[config.mk]
export PLATFORM = ihp-sg13g2
export DESIGN_NAME = reflet_mailbox_flat
export DESIGN_NICKNAME = d
export VERILOG_FILES = /design/src/rtl/reflet_mailbox_if.sv /design/src/rtl/reflet_mailbox.sv /design/src/flat_wrapper.sv
export SDC_FILE = /design/constraint.sdc
export NUM_CORES = 1
export LEC_CHECK = 0
export ABC_AREA = 1
export CAP_MARGIN = 20
export CORE_MARGIN = 20
export CORE_UTILIZATION = 30
export CTS_CLUSTER_DIAMETER = 120
export DETAILED_ROUTE_END_ITERATION = 12
export DONT_BUFFER_PORTS = 1
export MAX_ROUTING_LAYER = Metal4
export PLACE_DENSITY = 0.47
export SLEW_MARGIN = 40
export SYNTH_ARGS = -nofsm -noshare
export SYNTH_HDL_FRONTEND = slang
export SYNTH_SLANG_ARGS = --single-unit
[constraint.sdc]
create_clock -name clk -period 1.2 [get_ports clk]
set_input_delay 0.12 -clock clk [delete_from_list [all_inputs] [get_ports clk]]
set_output_delay 0.12 -clock clk [all_outputs]
set_load 0.05 [all_outputs]
[src/rtl/reflet_mailbox_if.sv]
// reflet_mailbox_if: CPU bus responder signals plus the TX/RX byte stream pair.
// The slave modport is the mailbox; the master modport is the CPU/stream side.
interface reflet_mailbox_if #(
  parameter int unsigned wordsize       = 8,
  parameter int unsigned base_addr_size = 6
);
  // CPU bus
  logic                      enable;
  logic [base_addr_size-1:0] addr;
  logic [wordsize-1:0]       data_in;
  logic [wordsize-1:0]       data_out;
  logic                      write_en;
  logic                      irq;
  // TX stream (mailbox -> outside)
  logic [7:0]                out_data;
  logic                      out_valid;
  logic                      out_ready;
  // RX stream (outside -> mailbox)
  logic [7:0]                in_data;
  logic                      in_valid;
  logic                      in_ready;

  modport master (
    output enable, addr, data_in, write_en, out_ready, in_data, in_valid,
    input  data_out, irq, out_data, out_valid, in_ready
  );

  modport slave (
    input  enable, addr, data_in, write_en, out_ready, in_data, in_valid,
    output data_out, irq, out_data, out_valid, in_ready
  );
endinterface

[src/rtl/reflet_mailbox.sv]
// reflet_mailbox: CPU-bus mailbox bridging two byte FIFOs to a valid/ready stream pair.
// Offsets: 0 DATA (read pops RX, write pushes TX), 1 STATUS, 2 CTRL.
// Optional sticky error flags (STATUS b4/b5, CTRL b7 clear) under REFLET_MAILBOX_ERR_FLAGS_EN.
module reflet_mailbox #(
  parameter int unsigned               wordsize       = 8,
  parameter int unsigned               base_addr_size = 6,
  parameter logic [base_addr_size-1:0] base_addr      = 6'h28,
  parameter int unsigned               depth_log2     = 3
) (
  input logic             clk,
  input logic             reset,
  reflet_mailbox_if.slave bus
);

  localparam int unsigned         depth   = 1 << depth_log2;
  localparam logic [depth_log2:0] ptr_one = 1;

  logic [7:0]          tx_mem [depth];
  logic [7:0]          rx_mem [depth];
  logic [depth_log2:0] tx_wr, tx_rd, rx_wr, rx_rd;
  logic                ie_rx, ie_tx;
  logic                rd_prev, wr_prev, ctrl_prev;

  logic [base_addr_size-1:0] off;
  logic       sel_data, sel_status, sel_ctrl;
  logic       rd_term, wr_term, ctrl_term;
  logic       rd_edge, wr_edge, ctrl_edge;
  logic       tx_empty, tx_full, rx_empty, rx_full;
  logic       tx_push, tx_pop, rx_push, rx_pop;
  logic       flush_rx, flush_tx;
  logic [1:0] err_bits;
  logic       err_irq;
  logic [7:0] status, rd_data;

  // Address decode relative to the mailbox window
  assign off        = bus.addr - base_addr;
  assign sel_data   = bus.enable && (off == base_addr_size'(0));
  assign sel_status = bus.enable && (off == base_addr_size'(1));
  assign sel_ctrl   = bus.enable && (off == base_addr_size'(2));

  assign rd_term   = sel_data && !bus.write_en;
  assign wr_term   = sel_data && bus.write_en;
  assign ctrl_term = sel_ctrl && bus.write_en;

  // Only the first cycle of a held bus access has side effects
  assign rd_edge   = rd_term && !rd_prev;
  assign wr_edge   = wr_term && !wr_prev;
  assign ctrl_edge = ctrl_term && !ctrl_prev;

  assign tx_empty = (tx_wr == tx_rd);
  assign rx_empty = (rx_wr == rx_rd);
  assign tx_full  = (tx_wr[depth_log2] != tx_rd[depth_log2]) &&
                    (tx_wr[depth_log2-1:0] == tx_rd[depth_log2-1:0]);
  assign rx_full  = (rx_wr[depth_log2] != rx_rd[depth_log2]) &&
                    (rx_wr[depth_log2-1:0] == rx_rd[depth_log2-1:0]);

  // All full/empty qualifiers use the state before the edge
  assign tx_push  = wr_edge && !tx_full;
  assign tx_pop   = !tx_empty && bus.out_ready;
  assign rx_push  = bus.in_valid && bus.in_ready;
  assign rx_pop   = rd_edge && !rx_empty;
  assign flush_rx = ctrl_edge && bus.data_in[2];
  assign flush_tx = ctrl_edge && bus.data_in[3];

  assign bus.out_valid = !tx_empty;
  assign bus.out_data  = tx_mem[tx_rd[depth_log2-1:0]];
  assign bus.in_ready  = !rx_full && !reset;

`ifdef REFLET_MAILBOX_ERR_FLAGS_EN
  logic tx_overflow, rx_underflow;
  logic clear_err;

  assign clear_err = ctrl_edge && bus.data_in[7];

  // Sticky error flags; a set in the same edge as a clear wins
  always_ff @(posedge clk or posedge reset) begin
    if (reset) begin
      tx_overflow  <= 1'b0;
      rx_underflow <= 1'b0;
    end else begin
      if (wr_edge && tx_full)       tx_overflow <= 1'b1;
      else if (clear_err)           tx_overflow <= 1'b0;
      if (rd_edge && rx_empty)      rx_underflow <= 1'b1;
      else if (clear_err)           rx_underflow <= 1'b0;
    end
  end

  assign err_bits = {rx_underflow, tx_overflow};
  assign err_irq  = (ie_rx || ie_tx) && (tx_overflow || rx_underflow);
`else
  assign err_bits = 2'b00;
  assign err_irq  = 1'b0;
`endif

  assign status  = {2'b00, err_bits, tx_full, tx_empty, rx_full, !rx_empty};
  assign bus.irq = (ie_rx && !rx_empty) || (ie_tx && tx_empty) || err_irq;

  // TX pointers; flush overrides any push/pop in the same edge
  always_ff @(posedge clk or posedge reset) begin
    if (reset) begin
      tx_wr <= '0;
      tx_rd <= '0;
    end else if (flush_tx) begin
      tx_wr <= '0;
      tx_rd <= '0;
    end else begin
      if (tx_push) tx_wr <= tx_wr + ptr_one;
      if (tx_pop)  tx_rd <= tx_rd + ptr_one;
    end
  end

  // RX pointers; flush overrides any push/pop in the same edge
  always_ff @(posedge clk or posedge reset) begin
    if (reset) begin
      rx_wr <= '0;
      rx_rd <= '0;
    end else if (flush_rx) begin
      rx_wr <= '0;
      rx_rd <= '0;
    end else begin
      if (rx_push) rx_wr <= rx_wr + ptr_one;
      if (rx_pop)  rx_rd <= rx_rd + ptr_one;
    end
  end

  // FIFO storage, contents are not reset
  always_ff @(posedge clk) begin
    if (tx_push) tx_mem[tx_wr[depth_log2-1:0]] <= bus.data_in[7:0];
    if (rx_push) rx_mem[rx_wr[depth_log2-1:0]] <= bus.in_data;
  end

  // Interrupt enables and previous-cycle access terms for edge detection
  always_ff @(posedge clk or posedge reset) begin
    if (reset) begin
      ie_rx     <= 1'b0;
      ie_tx     <= 1'b0;
      rd_prev   <= 1'b0;
      wr_prev   <= 1'b0;
      ctrl_prev <= 1'b0;
    end else begin
      if (ctrl_term) begin
        ie_rx <= bus.data_in[0];
        ie_tx <= bus.data_in[1];
      end
      rd_prev   <= rd_term;
      wr_prev   <= wr_term;
      ctrl_prev <= ctrl_term;
    end
  end

  // Zero-wait read mux; zero when not selected
  always_comb begin
    rd_data = 8'h00;
    if (sel_data)        rd_data = rx_empty ? 8'h00 : rx_mem[rx_rd[depth_log2-1:0]];
    else if (sel_status) rd_data = status;
    else if (sel_ctrl)   rd_data = {6'b000000, ie_tx, ie_rx};
  end

  // Zero-extend the byte register view onto the CPU bus
  always_comb begin
    bus.data_out      = '0;
    bus.data_out[7:0] = rd_data;
  end

endmodule

[src/flat_wrapper.sv]
// flat-port wrapper written by rule: the top's interface ports become plain ports
module reflet_mailbox_flat 
#(
  parameter int unsigned               wordsize       = 8,
  parameter int unsigned               base_addr_size = 6,
  parameter logic [base_addr_size-1:0] base_addr      = 6'h28,
  parameter int unsigned               depth_log2     = 3
)
  (clk, reset, bus_enable, bus_addr, bus_data_in, bus_write_en, bus_out_ready, bus_in_data, bus_in_valid, bus_data_out, bus_irq, bus_out_data, bus_out_valid, bus_in_ready);
  reflet_mailbox_if #(.wordsize(wordsize), .base_addr_size(base_addr_size)) bus_i ();
  input logic clk;
  input logic reset;
  input wire logic [$bits(bus_i.enable)-1:0] bus_enable;
  input wire logic [$bits(bus_i.addr)-1:0] bus_addr;
  input wire logic [$bits(bus_i.data_in)-1:0] bus_data_in;
  input wire logic [$bits(bus_i.write_en)-1:0] bus_write_en;
  input wire logic [$bits(bus_i.out_ready)-1:0] bus_out_ready;
  input wire logic [$bits(bus_i.in_data)-1:0] bus_in_data;
  input wire logic [$bits(bus_i.in_valid)-1:0] bus_in_valid;
  output wire logic [$bits(bus_i.data_out)-1:0] bus_data_out;
  output wire logic [$bits(bus_i.irq)-1:0] bus_irq;
  output wire logic [$bits(bus_i.out_data)-1:0] bus_out_data;
  output wire logic [$bits(bus_i.out_valid)-1:0] bus_out_valid;
  output wire logic [$bits(bus_i.in_ready)-1:0] bus_in_ready;
  assign bus_i.enable = bus_enable;
  assign bus_i.addr = bus_addr;
  assign bus_i.data_in = bus_data_in;
  assign bus_i.write_en = bus_write_en;
  assign bus_i.out_ready = bus_out_ready;
  assign bus_i.in_data = bus_in_data;
  assign bus_i.in_valid = bus_in_valid;
  assign bus_data_out = bus_i.data_out;
  assign bus_irq = bus_i.irq;
  assign bus_out_data = bus_i.out_data;
  assign bus_out_valid = bus_i.out_valid;
  assign bus_in_ready = bus_i.in_ready;
  reflet_mailbox #(.wordsize(wordsize), .base_addr_size(base_addr_size), .base_addr(base_addr), .depth_log2(depth_log2)) u_core (.clk(clk), .reset(reset), .bus(bus_i));
endmodule
==> out/metrics.csv, run 1 <==
metric;value;unit
layout_common_cells;nand2_1 (228), dfrbpq_1 (145), tiehi (128), nand3_1 (106), buf_8 (91);
drive_above_1_share;22.6;%
clockBufferDepth;3;
cap_violations;0;
ys.flop_type;dfrbpq_1;
numCtsBuffers;49;
cts.clk_slew.worst_paths;0.03;ns
synthSimpleGateAreaFrac;34.0;%
r2r_end;u_core.rx_mem[3][6]$_DFFE_PP_;
dr.pass1.iters;4;
vias;7486;
cts_root_buf;buf_8;
cts_tree;built;
htree_num_levels;5;
wl_metal2;19000;um
critical_path.max_stage_delay;0.23;ns
ir_drop;19400;uV
fin_nets;1361;
grt_max_degree;17;
grt_pass1_wl;52300;um
syn_inst;1006;
die_w;262;um
initial_core_util;30.5;%
finalSetupViolations;145;
yosysWarnings;1;
synth-seq-cells;149;
critPathCaptureType;output port;
routed_wl;34300;um
wl_metal4;635;um
cellPowerDensity;974;nW/um2
grtUsageTotal;9.14;%
fin_crit_sh;128;%
start_kind;flop;
io_buffers;0;
synth_xor_area_share;1.86;%
gp_congestion;0.590;
detailed_place.area;17100;um2
r2r-start;u_core.rx_rd[1]$_DFFE_PP0P_;
ys_seq_area_share;49.2;%
drv_fanout;1;
area_delta_synth_final;36.7;%
ys_types;29;
fin_ws;-0.336;ns
violations;fanout limit, setup timing;
grt_overflow;0;
taps;0;
synth_compound_area_share;5.99;%
maxSlewHeadroom;87.6;%
tightest_slew;0.312;ns
avgViaCountPerCell;5.58;
critical_path_class;flop to output port;
die-area;68900;um2
synth_comb_area_leader;simple AND/OR/NAND/NOR gates;
p_leak;1900;nW
fin_crit;1.54;ns
drt_iter0_drc;299;
mostFrequentLayoutCell;nand2_1;
crit_arrival;1.42;ns
r2r_slack;-0.19;ns
fin_skew;0.00631;ns
antenna_cells;0;
path_cells;buf_1 -> o21ai_1 -> a21oi_1 -> o21ai_1 -> nor2b_2 -> o21ai_1 -> buf_8;
syn_area;14800;um2
final_area;20300;um2
critPathLaunch;u_core.tx_rd[2]$_DFFE_PP0P_;
antenna_found_initial;0;
multiInputGateArea;6570;um2
fp.dieH;262;um
crit_fanout;6;
cts.sinks;149;
layoutNonFillerInstCount;1342;
setup_tns;-17.76;ns
reg2reg_depth;13;
clk_latency;0.37;ns
dp_cells;1228;
total_power;0.0198;W
core_area;48600;um2
num-fill-cells;3062;
cp_data_required_time;1.08;ns
grt_pass1_vias;7774;
cp_common_cell;o21ai_1;
fmax;651;MHz
cpMaxStageDelayCell;dfrbpq_2;
dpl.hpwl;24900;um
syn-mean-instance-area;14.7;um2
status;finished with violations;
rsz0062_at_grt;true;
postLayoutCoreUtil;41.7;%
wl_metal3;14600;um
worstHoldPathType;primary input to flop;
hold_violations;0;
route.detailed.wl_per_inst;25.5;um
io_pins;47;
synth.area.mux_share;0.122;%
critPathCapture;bus_out_data[2];
rows;58;
drc_errors;0;
ant_nets;0;
seq_area;7310;um2
finalMaxSlewViolations;0;
-- cells by family (layout without fill, tap and decap cells) --
logic type	after synthesis	after routing
xor+xnor	19	19
mux	1	1
flops	149	149
compound gates	89	89
simple gates	602	602
other cells	1	128
buf+inv	145	354
-- registers in the layout, indices dropped and copies added (netlist names) --
name and cells:
u_core.tx_mem 64, u_core.rx_rd 4, u_core.ie_rx 1, u_core.ctrl_prev 1, u_core.ie_tx 1, u_core.rd_prev 1, u_core.tx_wr 4, u_core.rx_wr 4
u_core.wr_prev 1, u_core.rx_mem 64, u_core.tx_rd 4
-- final cells by class --
class	instances	area share, %
flip-flops and latches	149	36.0
repair buffers	242	17.7
multi-input cells	711	32.4
inverters	52	1.65
clock inverters	11	0.295
tie cells	128	4.58
clock buffers	49	7.41
-- synth_stat cells, drive strengths merged, types with 2 or more instances --
library cell    n  area, um2
xor2            7        102
a21o            6       76.2
nor2           56        421
xnor2          12        174
inv            52        288
nand4          71        773
a21oi          24        218
a22oi           6       65.1
nor3           23        245
nand2         292       2130
a221oi          9        131
nand3         106        962
buf            93       1020
and3            2       25.4
o21ai          44        399
nor2b          13        125
dfrbpq        149       7300
nand2b         38        345
-- where the power goes --
part	internal (W)	total (W)	switching [W]
Combinational	0.00244	0.00536	0.00291
Clock	0.00398	0.00581	0.00183
Sequential	0.00818	0.00860	0.000422
-- metal layers --
metal   vias to the layer above  part of all wire, %  GRT usage [%]
Metal2                     3417                   55           16.5
Metal5                        -                    0              -
Metal3                       94                   43           10.5
Metal1                     3975                    -              -
Metal4                        0                  1.9              0
-- per-stage QoR --
| step | hold slack [ns] | worst slack, ns |
|---|---|---|
| floorplan | 0.184 | -0.106 |
| global placement | 0.192 | -0.224 |
| detailed placement | 0.192 | -0.216 |
| CTS | 0.00667 | -0.386 |
| global route | 0.00256 | -0.444 |
| finish | 0.0223 | -0.336 |
-- worst max-delay path, delay by kind of cell, from the launching register on --
kind,cells,cell delay [ns]
flops,1,0.23
buf+inv,2,0.20
simple gates,1,0.16
compound gates,4,0.45
-- how the worst min path moves through the flow --
stage,depth (start not counted),start,slack (ns),end
3_5_place_dp,1,bus_write_en,0.19,u_core.rd_prev$_DFF_PP0_
6_report,4,bus_addr[0],0.02,u_core.wr_prev$_DFF_PP0_
3_3_place_gp,1,bus_write_en,0.19,u_core.rd_prev$_DFF_PP0_
4_1_cts,5,bus_in_valid,0.007,u_core.rx_mem[7][0]$_DFFE_PP_
2_1_floorplan,1,bus_write_en,0.18,u_core.rd_prev$_DFF_PP0_
5_1_grt,4,bus_addr[0],0.003,u_core.wr_prev$_DFF_PP0_
-- what timing repair did --
item                                    4_1_cts  5_1_grt
hold buffers                                 21        0
setup buffers                                20       14
endpoints found under the hold margin       139        0
endpoints found under the setup margin       88      159
pin swaps                                    37       31
gates resized for setup                      88       82
Power figures use the tool's default switching activity.
==> run 2, diff against run 1 <==
--- a/config.mk
+++ b/config.mk
@@ -7,6 +7,7 @@
 export LEC_CHECK = 0
 export ABC_AREA = 1
 export CAP_MARGIN = 20
+export CORE_ASPECT_RATIO = 1.25
 export CORE_MARGIN = 20
 export CORE_UTILIZATION = 30
 export CTS_CLUSTER_DIAMETER = 120
==> run 2 against run 1 <==
Effect of this change:
- clock power hardly changed
- sequential power is 0.7% higher
- die area is 0.16% higher
- via count is 1.7% higher
- global-route usage is 0.27 points higher
- worst setup slack better by 0.031 ns
- sequential share of layout area is 1.5 points lower
- non-clock buffer count is 23 higher
- sequential cell count stayed put
- routed wire length is 5.7% higher
- the run still ends with fanout limit, setup timing unresolved
- critical endpoint is now bus_data_out[7]
- count of clock-buffer cells in the layout stayed put
- first-iteration DRC count is 1.7% higher
==> out/metrics.csv, run 2 (synthesis gave the netlist of run 1 again) <==
metric;value;unit
cts.sinks;149;
routed_wl;36200;um
critPathBufInv;5;
wl_metal2;21100;um
cp.depth;9;
cpMaxStageDelayCell;dfrbpq_2;
setup_tns;-11.44;ns
seq_area;7310;um2
initial_core_util;30.4;%
mostFrequentLayoutCell;nand2_1;
status;finished with violations;
drt_iter0_drc;304;
numCtsBuffers;49;
switching_share;26.6;%
dp_slack;-0.218;ns
crit_arrival;1.39;ns
finalMaxSlewViolations;0;
multiInputGateArea;6940;um2
grtUsageTotal;9.41;%
route.detailed.wl_per_inst;26.5;um
clk_latency;0.37;ns
pwr-share-comb;28.0;%
gp_congestion;0.615;
layout_common_cells;nand2_1 (154), dfrbpq_1 (144), nand2_2 (138), tiehi (128), nand3_1 (106);
cts_root_buf;buf_8;
internal-power;0.0148;W
avgViaCountPerCell;5.57;
path_delay_family;buffers and inverters;
layoutNonFillerInstCount;1367;
rows;65;
rsz0062_at_grt;true;
drive_above_1_share;30.1;%
die_w;239;um
io_buffers;0;
whs;0.0142;ns
seqPwrFrac;43.1;%
fp.dieH;289;um
cts.clk_slew.worst_paths;0.03;ns
clockBufferDepth;3;
reg2reg_depth;11;
r2r_end;u_core.tx_mem[3][1]$_DFFE_PP_;
maxSlewHeadroom;87.9;%
grt_pass1_vias;7614;
r2r_slack;-0.10;ns
core_area;48800;um2
ant_nets;0;
fmax;664;MHz
fin_nets;1384;
grt_pass1_wl;53900;um
holdPathStages;4;
taps;0;
vias;7613;
finalSetupViolations;138;
antenna_found_initial;2;
drc_errors;0;
wl_metal3;14300;um
wl_metal4;821;um
grt_max_degree;17;
violations;fanout limit, setup timing;
power_switching;0.00534;W
top_layer;Metal4;
final_area;21200;um2
hp-start;bus_addr[1];
drv_fanout;1;
hold_violations;0;
critPathLaunch;u_core.rx_rd[1]$_DFFE_PP0P_;
cellPowerDensity;949;nW/um2
critical_path_class;flop to output port;
worstHoldPathType;primary input to flop;
critical_path.max_stage_delay;0.19;ns
cts_tree;built;
io_pins;47;
tightest_slew;0.304;ns
fin_skew;0.00638;ns
r2r-start;u_core.tx_rd[0]$_DFFE_PP0P_;
area_delta_synth_final;42.6;%
path_cells;buf_8 -> inv_8 -> nor2_2 -> buf_8 -> buf_16 -> a21o_1 -> a21oi_2 -> a221oi_1 -> buf_4;
cp_common_cell;buf_8;
fin_ws;-0.305;ns
cp_data_required_time;1.08;ns
critPathCaptureType;output port;
p_leak;1870;nW
grt_overflow;0;
ir_drop;38600;uV
start_kind;flop;
clkPwrFrac;28.9;%
fin_crit_sh;125;%
crit_fanout;8;
die-area;69000;um2
dr.pass1.iters;5;
cap_violations;0;
dp_cells;1239;
num-fill-cells;3080;
fin_crit;1.51;ns
htree_num_levels;5;
dpl.hpwl;26000;um
detailed_place.area;17000;um2
holdPathEnd;u_core.ctrl_prev$_DFF_PP0_;
==> run 2: cell count changes in the layout (fill, tap and decap cells not counted), moves of 5 or more <==
cell,change
buf_8,+10
buf_1,+14
buf_16,+5
a21oi_1,-5
a21oi_2,+5
nand2_2,+74
nand2_1,-74
buf_4,-5
nor3_1,-7
nor3_2,+7
==> run 2: routing by layer <==
| layer | GRT usage (%) | vias up |
|---|---|---|
| Metal1 | - | 4040 |
| Metal2 | 18.0 | 3444 |
| Metal3 | 9.90 | 129 |
| Metal4 | 0.174 | 0 |
| Metal5 | - | - |
==> run 2: worst max path at each step <==
stage	end	slack (ns)
2_1_floorplan	bus_data_out[5]	-0.11
6_report	bus_data_out[7]	-0.31
3_3_place_gp	bus_data_out[1]	-0.14
5_1_grt	bus_data_out[7]	-0.41
4_1_cts	bus_data_out[1]	-0.33
3_5_place_dp	u_core.tx_mem[6][0]$_DFFE_PP_	-0.22
==> run 2: final cells by class <==
| class | count | area share (%) |
|---|---|---|
| Antenna cell | 2 | 0.0514 |
| Clock buffer | 49 | 7.11 |
| Clock inverter | 11 | 0.283 |
| Inverter | 52 | 1.63 |
| Multi-Input combinational cell | 711 | 32.8 |
| Sequential cell | 149 | 34.5 |
| Tie cell | 128 | 4.39 |
| Timing Repair Buffer | 265 | 19.2 |
==> run 2: worst min-delay path, cell delays in order <==
cell	delay (ns)
inv_1	0.04
nor2_2	0.06
nand2_2	0.07
inv_1	0.05
==> run 2: what timing repair did <==
item | 4_1_cts | 5_1_grt
setup endpoints to repair | 101 | 159
hold buffers | 20 | 0
cloned | 0 | 0
gates resized for setup | 97 | 221
hold endpoints to repair | 139 | 0
setup buffers | 22 | 31
pin swaps | 25 | 57
==> run 2: power groups by stage <==
stage	Sequential, W	Combinational [W]	Clock [W]
floorplan	0.00845	0.00286	0
global placement	0.00863	0.00449	0
detailed placement	0.00864	0.00450	0
CTS	0.00861	0.00497	0.00589
global route	0.00873	0.00614	0.00614
finish	0.00866	0.00563	0.00581
==> run 2: per-stage QoR <==
| step | utilization (%) | power [W] |
|---|---|---|
| final | 43.3 | 0.0201 |
| after detailed placement | 34.9 | 0.0131 |
| after global placement | 34.9 | 0.0131 |
| after floorplan | - | 0.0113 |
| after CTS | 40.2 | 0.0195 |
| after global routing | 43.3 | 0.0210 |
==> run 3, diff against run 2 <==
--- a/config.mk
+++ b/config.mk
@@ -7,7 +7,7 @@
 export LEC_CHECK = 0
 export ABC_AREA = 1
 export CAP_MARGIN = 20
-export CORE_ASPECT_RATIO = 1.25
+export CORE_ASPECT_RATIO = 1.75
 export CORE_MARGIN = 20
 export CORE_UTILIZATION = 30
 export CTS_CLUSTER_DIAMETER = 120
==> run 3 against run 2 <==
Effect of this change:
- the flow still finishes with violations (fanout limit, setup timing)
- via count down 0.35%
- die area up 0.85%
- clock skew down 0.0021 ns
- count of clock-buffer cells in the layout unchanged
- hold slack better by 0.029 ns
- critical path type unchanged
- largest cell class unchanged
- largest power group unchanged
- highest routed layer unchanged
==> out/metrics.csv, run 3 (synthesis gave the netlist of run 1 again) <==
metric;value;unit
fin_crit;1.52;ns
numCtsBuffers;49;
r2r-start;u_core.rx_rd[1]$_DFFE_PP0P_;
grt_overflow;0;
cts.sinks;149;
path_cells;buf_8 -> nor2_2 -> buf_2 -> buf_8 -> a21o_1 -> a21oi_2 -> a221oi_1 -> buf_4;
cp_data_required_time;1.08;ns
critPathBufInv;4;
cellPowerDensity;1050;nW/um2
critPathCaptureType;output port;
worstHoldPathType;primary input to flop;
drive_above_1_share;29.6;%
fp.dieH;334;um
fin_crit_sh;126;%
die_w;208;um
taps;0;
holdPathEnd;u_core.tx_rd[0]$_DFFE_PP0P_;
fmax;660;MHz
dpl.hpwl;29500;um
rsz0062_at_grt;true;
io_pins;47;
ir_drop;18800;uV
dr.pass1.iters;4;
mostFrequentLayoutCell;nand2_1;
maxSlewHeadroom;86.6;%
whs;0.0428;ns
finalMaxSlewViolations;0;
die-area;69600;um2
drc_errors;0;
fin_ws;-0.316;ns
critical_path_class;flop to output port;
holdPathStages;4;
initial_core_util;30.4;%
vias;7586;
grt_pass1_wl;55800;um
cts_tree;built;
clockBufferDepth;3;
cpMaxStageDelayCell;dfrbpq_2;
finalSetupViolations;99;
clk_latency;0.29;ns
crit_fanout;6;
cp_common_cell;buf_8;
wl_metal4;1110;um
grtUsageTotal;10.2;%
status;finished with violations;
grt_max_degree;17;
critical_path.max_stage_delay;0.19;ns
antenna_found_initial;0;
ant_nets;0;
cts.clk_slew.worst_paths;0.02;ns
area_delta_synth_final;45.3;%
routed_wl;38700;um
wl_metal2;25700;um
htree_num_levels;5;
avgViaCountPerCell;5.59;
rows;77;
path_delay_family;buffers and inverters;
reg2reg_depth;14;
p_leak;1860;nW
postLayoutCoreUtil;44.2;%
drv_fanout;1;
cap_violations;0;
wl_metal3;11900;um
fin_skew;0.00432;ns
route.detailed.wl_per_inst;28.5;um
r2r_slack;-0.24;ns
io_buffers;0;
drt_iter0_drc;366;
crit_arrival;1.40;ns
cts_root_buf;buf_16;
hold_violations;0;
gp_congestion;0.596;
fin_nets;1372;
grt_pass1_vias;7485;
violations;fanout limit, setup timing;
tightest_slew;0.336;ns
hp-start;bus_out_ready;
core_area;48800;um2
r2r_end;u_core.rx_mem[6][6]$_DFFE_PP_;
layout_common_cells;nand2_1 (155), dfrbpq_1 (144), nand2_2 (137), tiehi (128), nand3_1 (106);
start_kind;flop;
num-fill-cells;3037;
## run 3: cell count changes in the layout (fill, tap and decap cells not counted), sizes merged
cell	delta
dlygate4sd3	-1
buf	-11
antennanp	+2
## run 3: how the worst max path moves through the flow
| stage | startpoint | to | cells after the start |
|---|---|---|---|
| 3_3_place_gp | u_core.rx_rd[1]$_DFFE_PP0P_ | bus_data_out[3] | 10 |
| 6_report | u_core.rx_rd[0]$_DFFE_PP0P_ | bus_data_out[7] | 8 |
| 4_1_cts | u_core.rx_rd[1]$_DFFE_PP0P_ | bus_data_out[3] | 8 |
| 5_1_grt | u_core.rx_rd[1]$_DFFE_PP0P_ | bus_data_out[7] | 9 |
| 2_1_floorplan | u_core.rx_rd[1]$_DFFE_PP0P_ | bus_data_out[5] | 7 |
| 3_5_place_dp | u_core.rx_rd[0]$_DFFE_PP0P_ | bus_data_out[1] | 9 |
## run 3: cell type report
class / count / area (um2) / share of cell area [%]
sequential: 149 / 7310 / 33.9
antenna: 4 / 21.8 / 0.101
clock inverter: 11 / 59.9 / 0.278
inverter: 52 / 336 / 1.56
clock buffer: 49 / 2220 / 10.3
multi-input combinational: 711 / 6900 / 32.0
timing repair buffer: 253 / 3790 / 17.6
tie: 128 / 929 / 4.31
## run 3: where the power goes
group / switching [W] / internal, W
Combinational: 0.00310 / 0.00275
Sequential: 0.000463 / 0.00820
Clock: 0.00214 / 0.00593
Total: 0.00570 / 0.0169
## run 3: timing repair
| item | in CTS | in global routing |
|---|---|---|
| hold buffers | 19 | 0 |
| setup buffers | 16 | 24 |
| resized for setup | 78 | 198 |
| pin swaps | 26 | 41 |
| setup endpoints to repair | 108 | 161 |
| endpoints found under the hold margin | 134 | 0 |
## run 3: routing by layer
metal	global-route usage (%)	up-vias	part of all wire, %
Metal1	-	4013	-
Metal2	22.6	3459	66
Metal3	8.27	114	31
Metal4	0.100	0	2.9
Metal5	-	-	0
## run 3: through the flow
stage          cell area [um2]  TNS (ns)  setup slack, ns  total power [W]  cells
2_1_floorplan            15900    -0.401           -0.106           0.0113   1133
3_3_place_gp             17200     -2.64           -0.169           0.0134   1239
3_5_place_dp             17200     -3.60           -0.178           0.0134   1239
4_1_cts                  20400    -18.84           -0.387           0.0220   1330
5_1_grt                  21500    -30.69           -0.428           0.0235   1353
6_report                 21600    -18.35           -0.316           0.0226   1357
## run 3: worst register-to-register path: stages, from the launching register on
cell and delay, ns:
dfrbpq_2 0.18, buf_8 0.08, buf_1 0.07, xnor2_1 0.09
nand3_1 0.07, buf_1 0.09, nor2_2 0.03, buf_1 0.08
nor3_2 0.11, buf_8 0.13, buf_16 0.08, nand3_1 0.09
buf_2 0.14, nand2_1 0.04, nand2_1 0.05
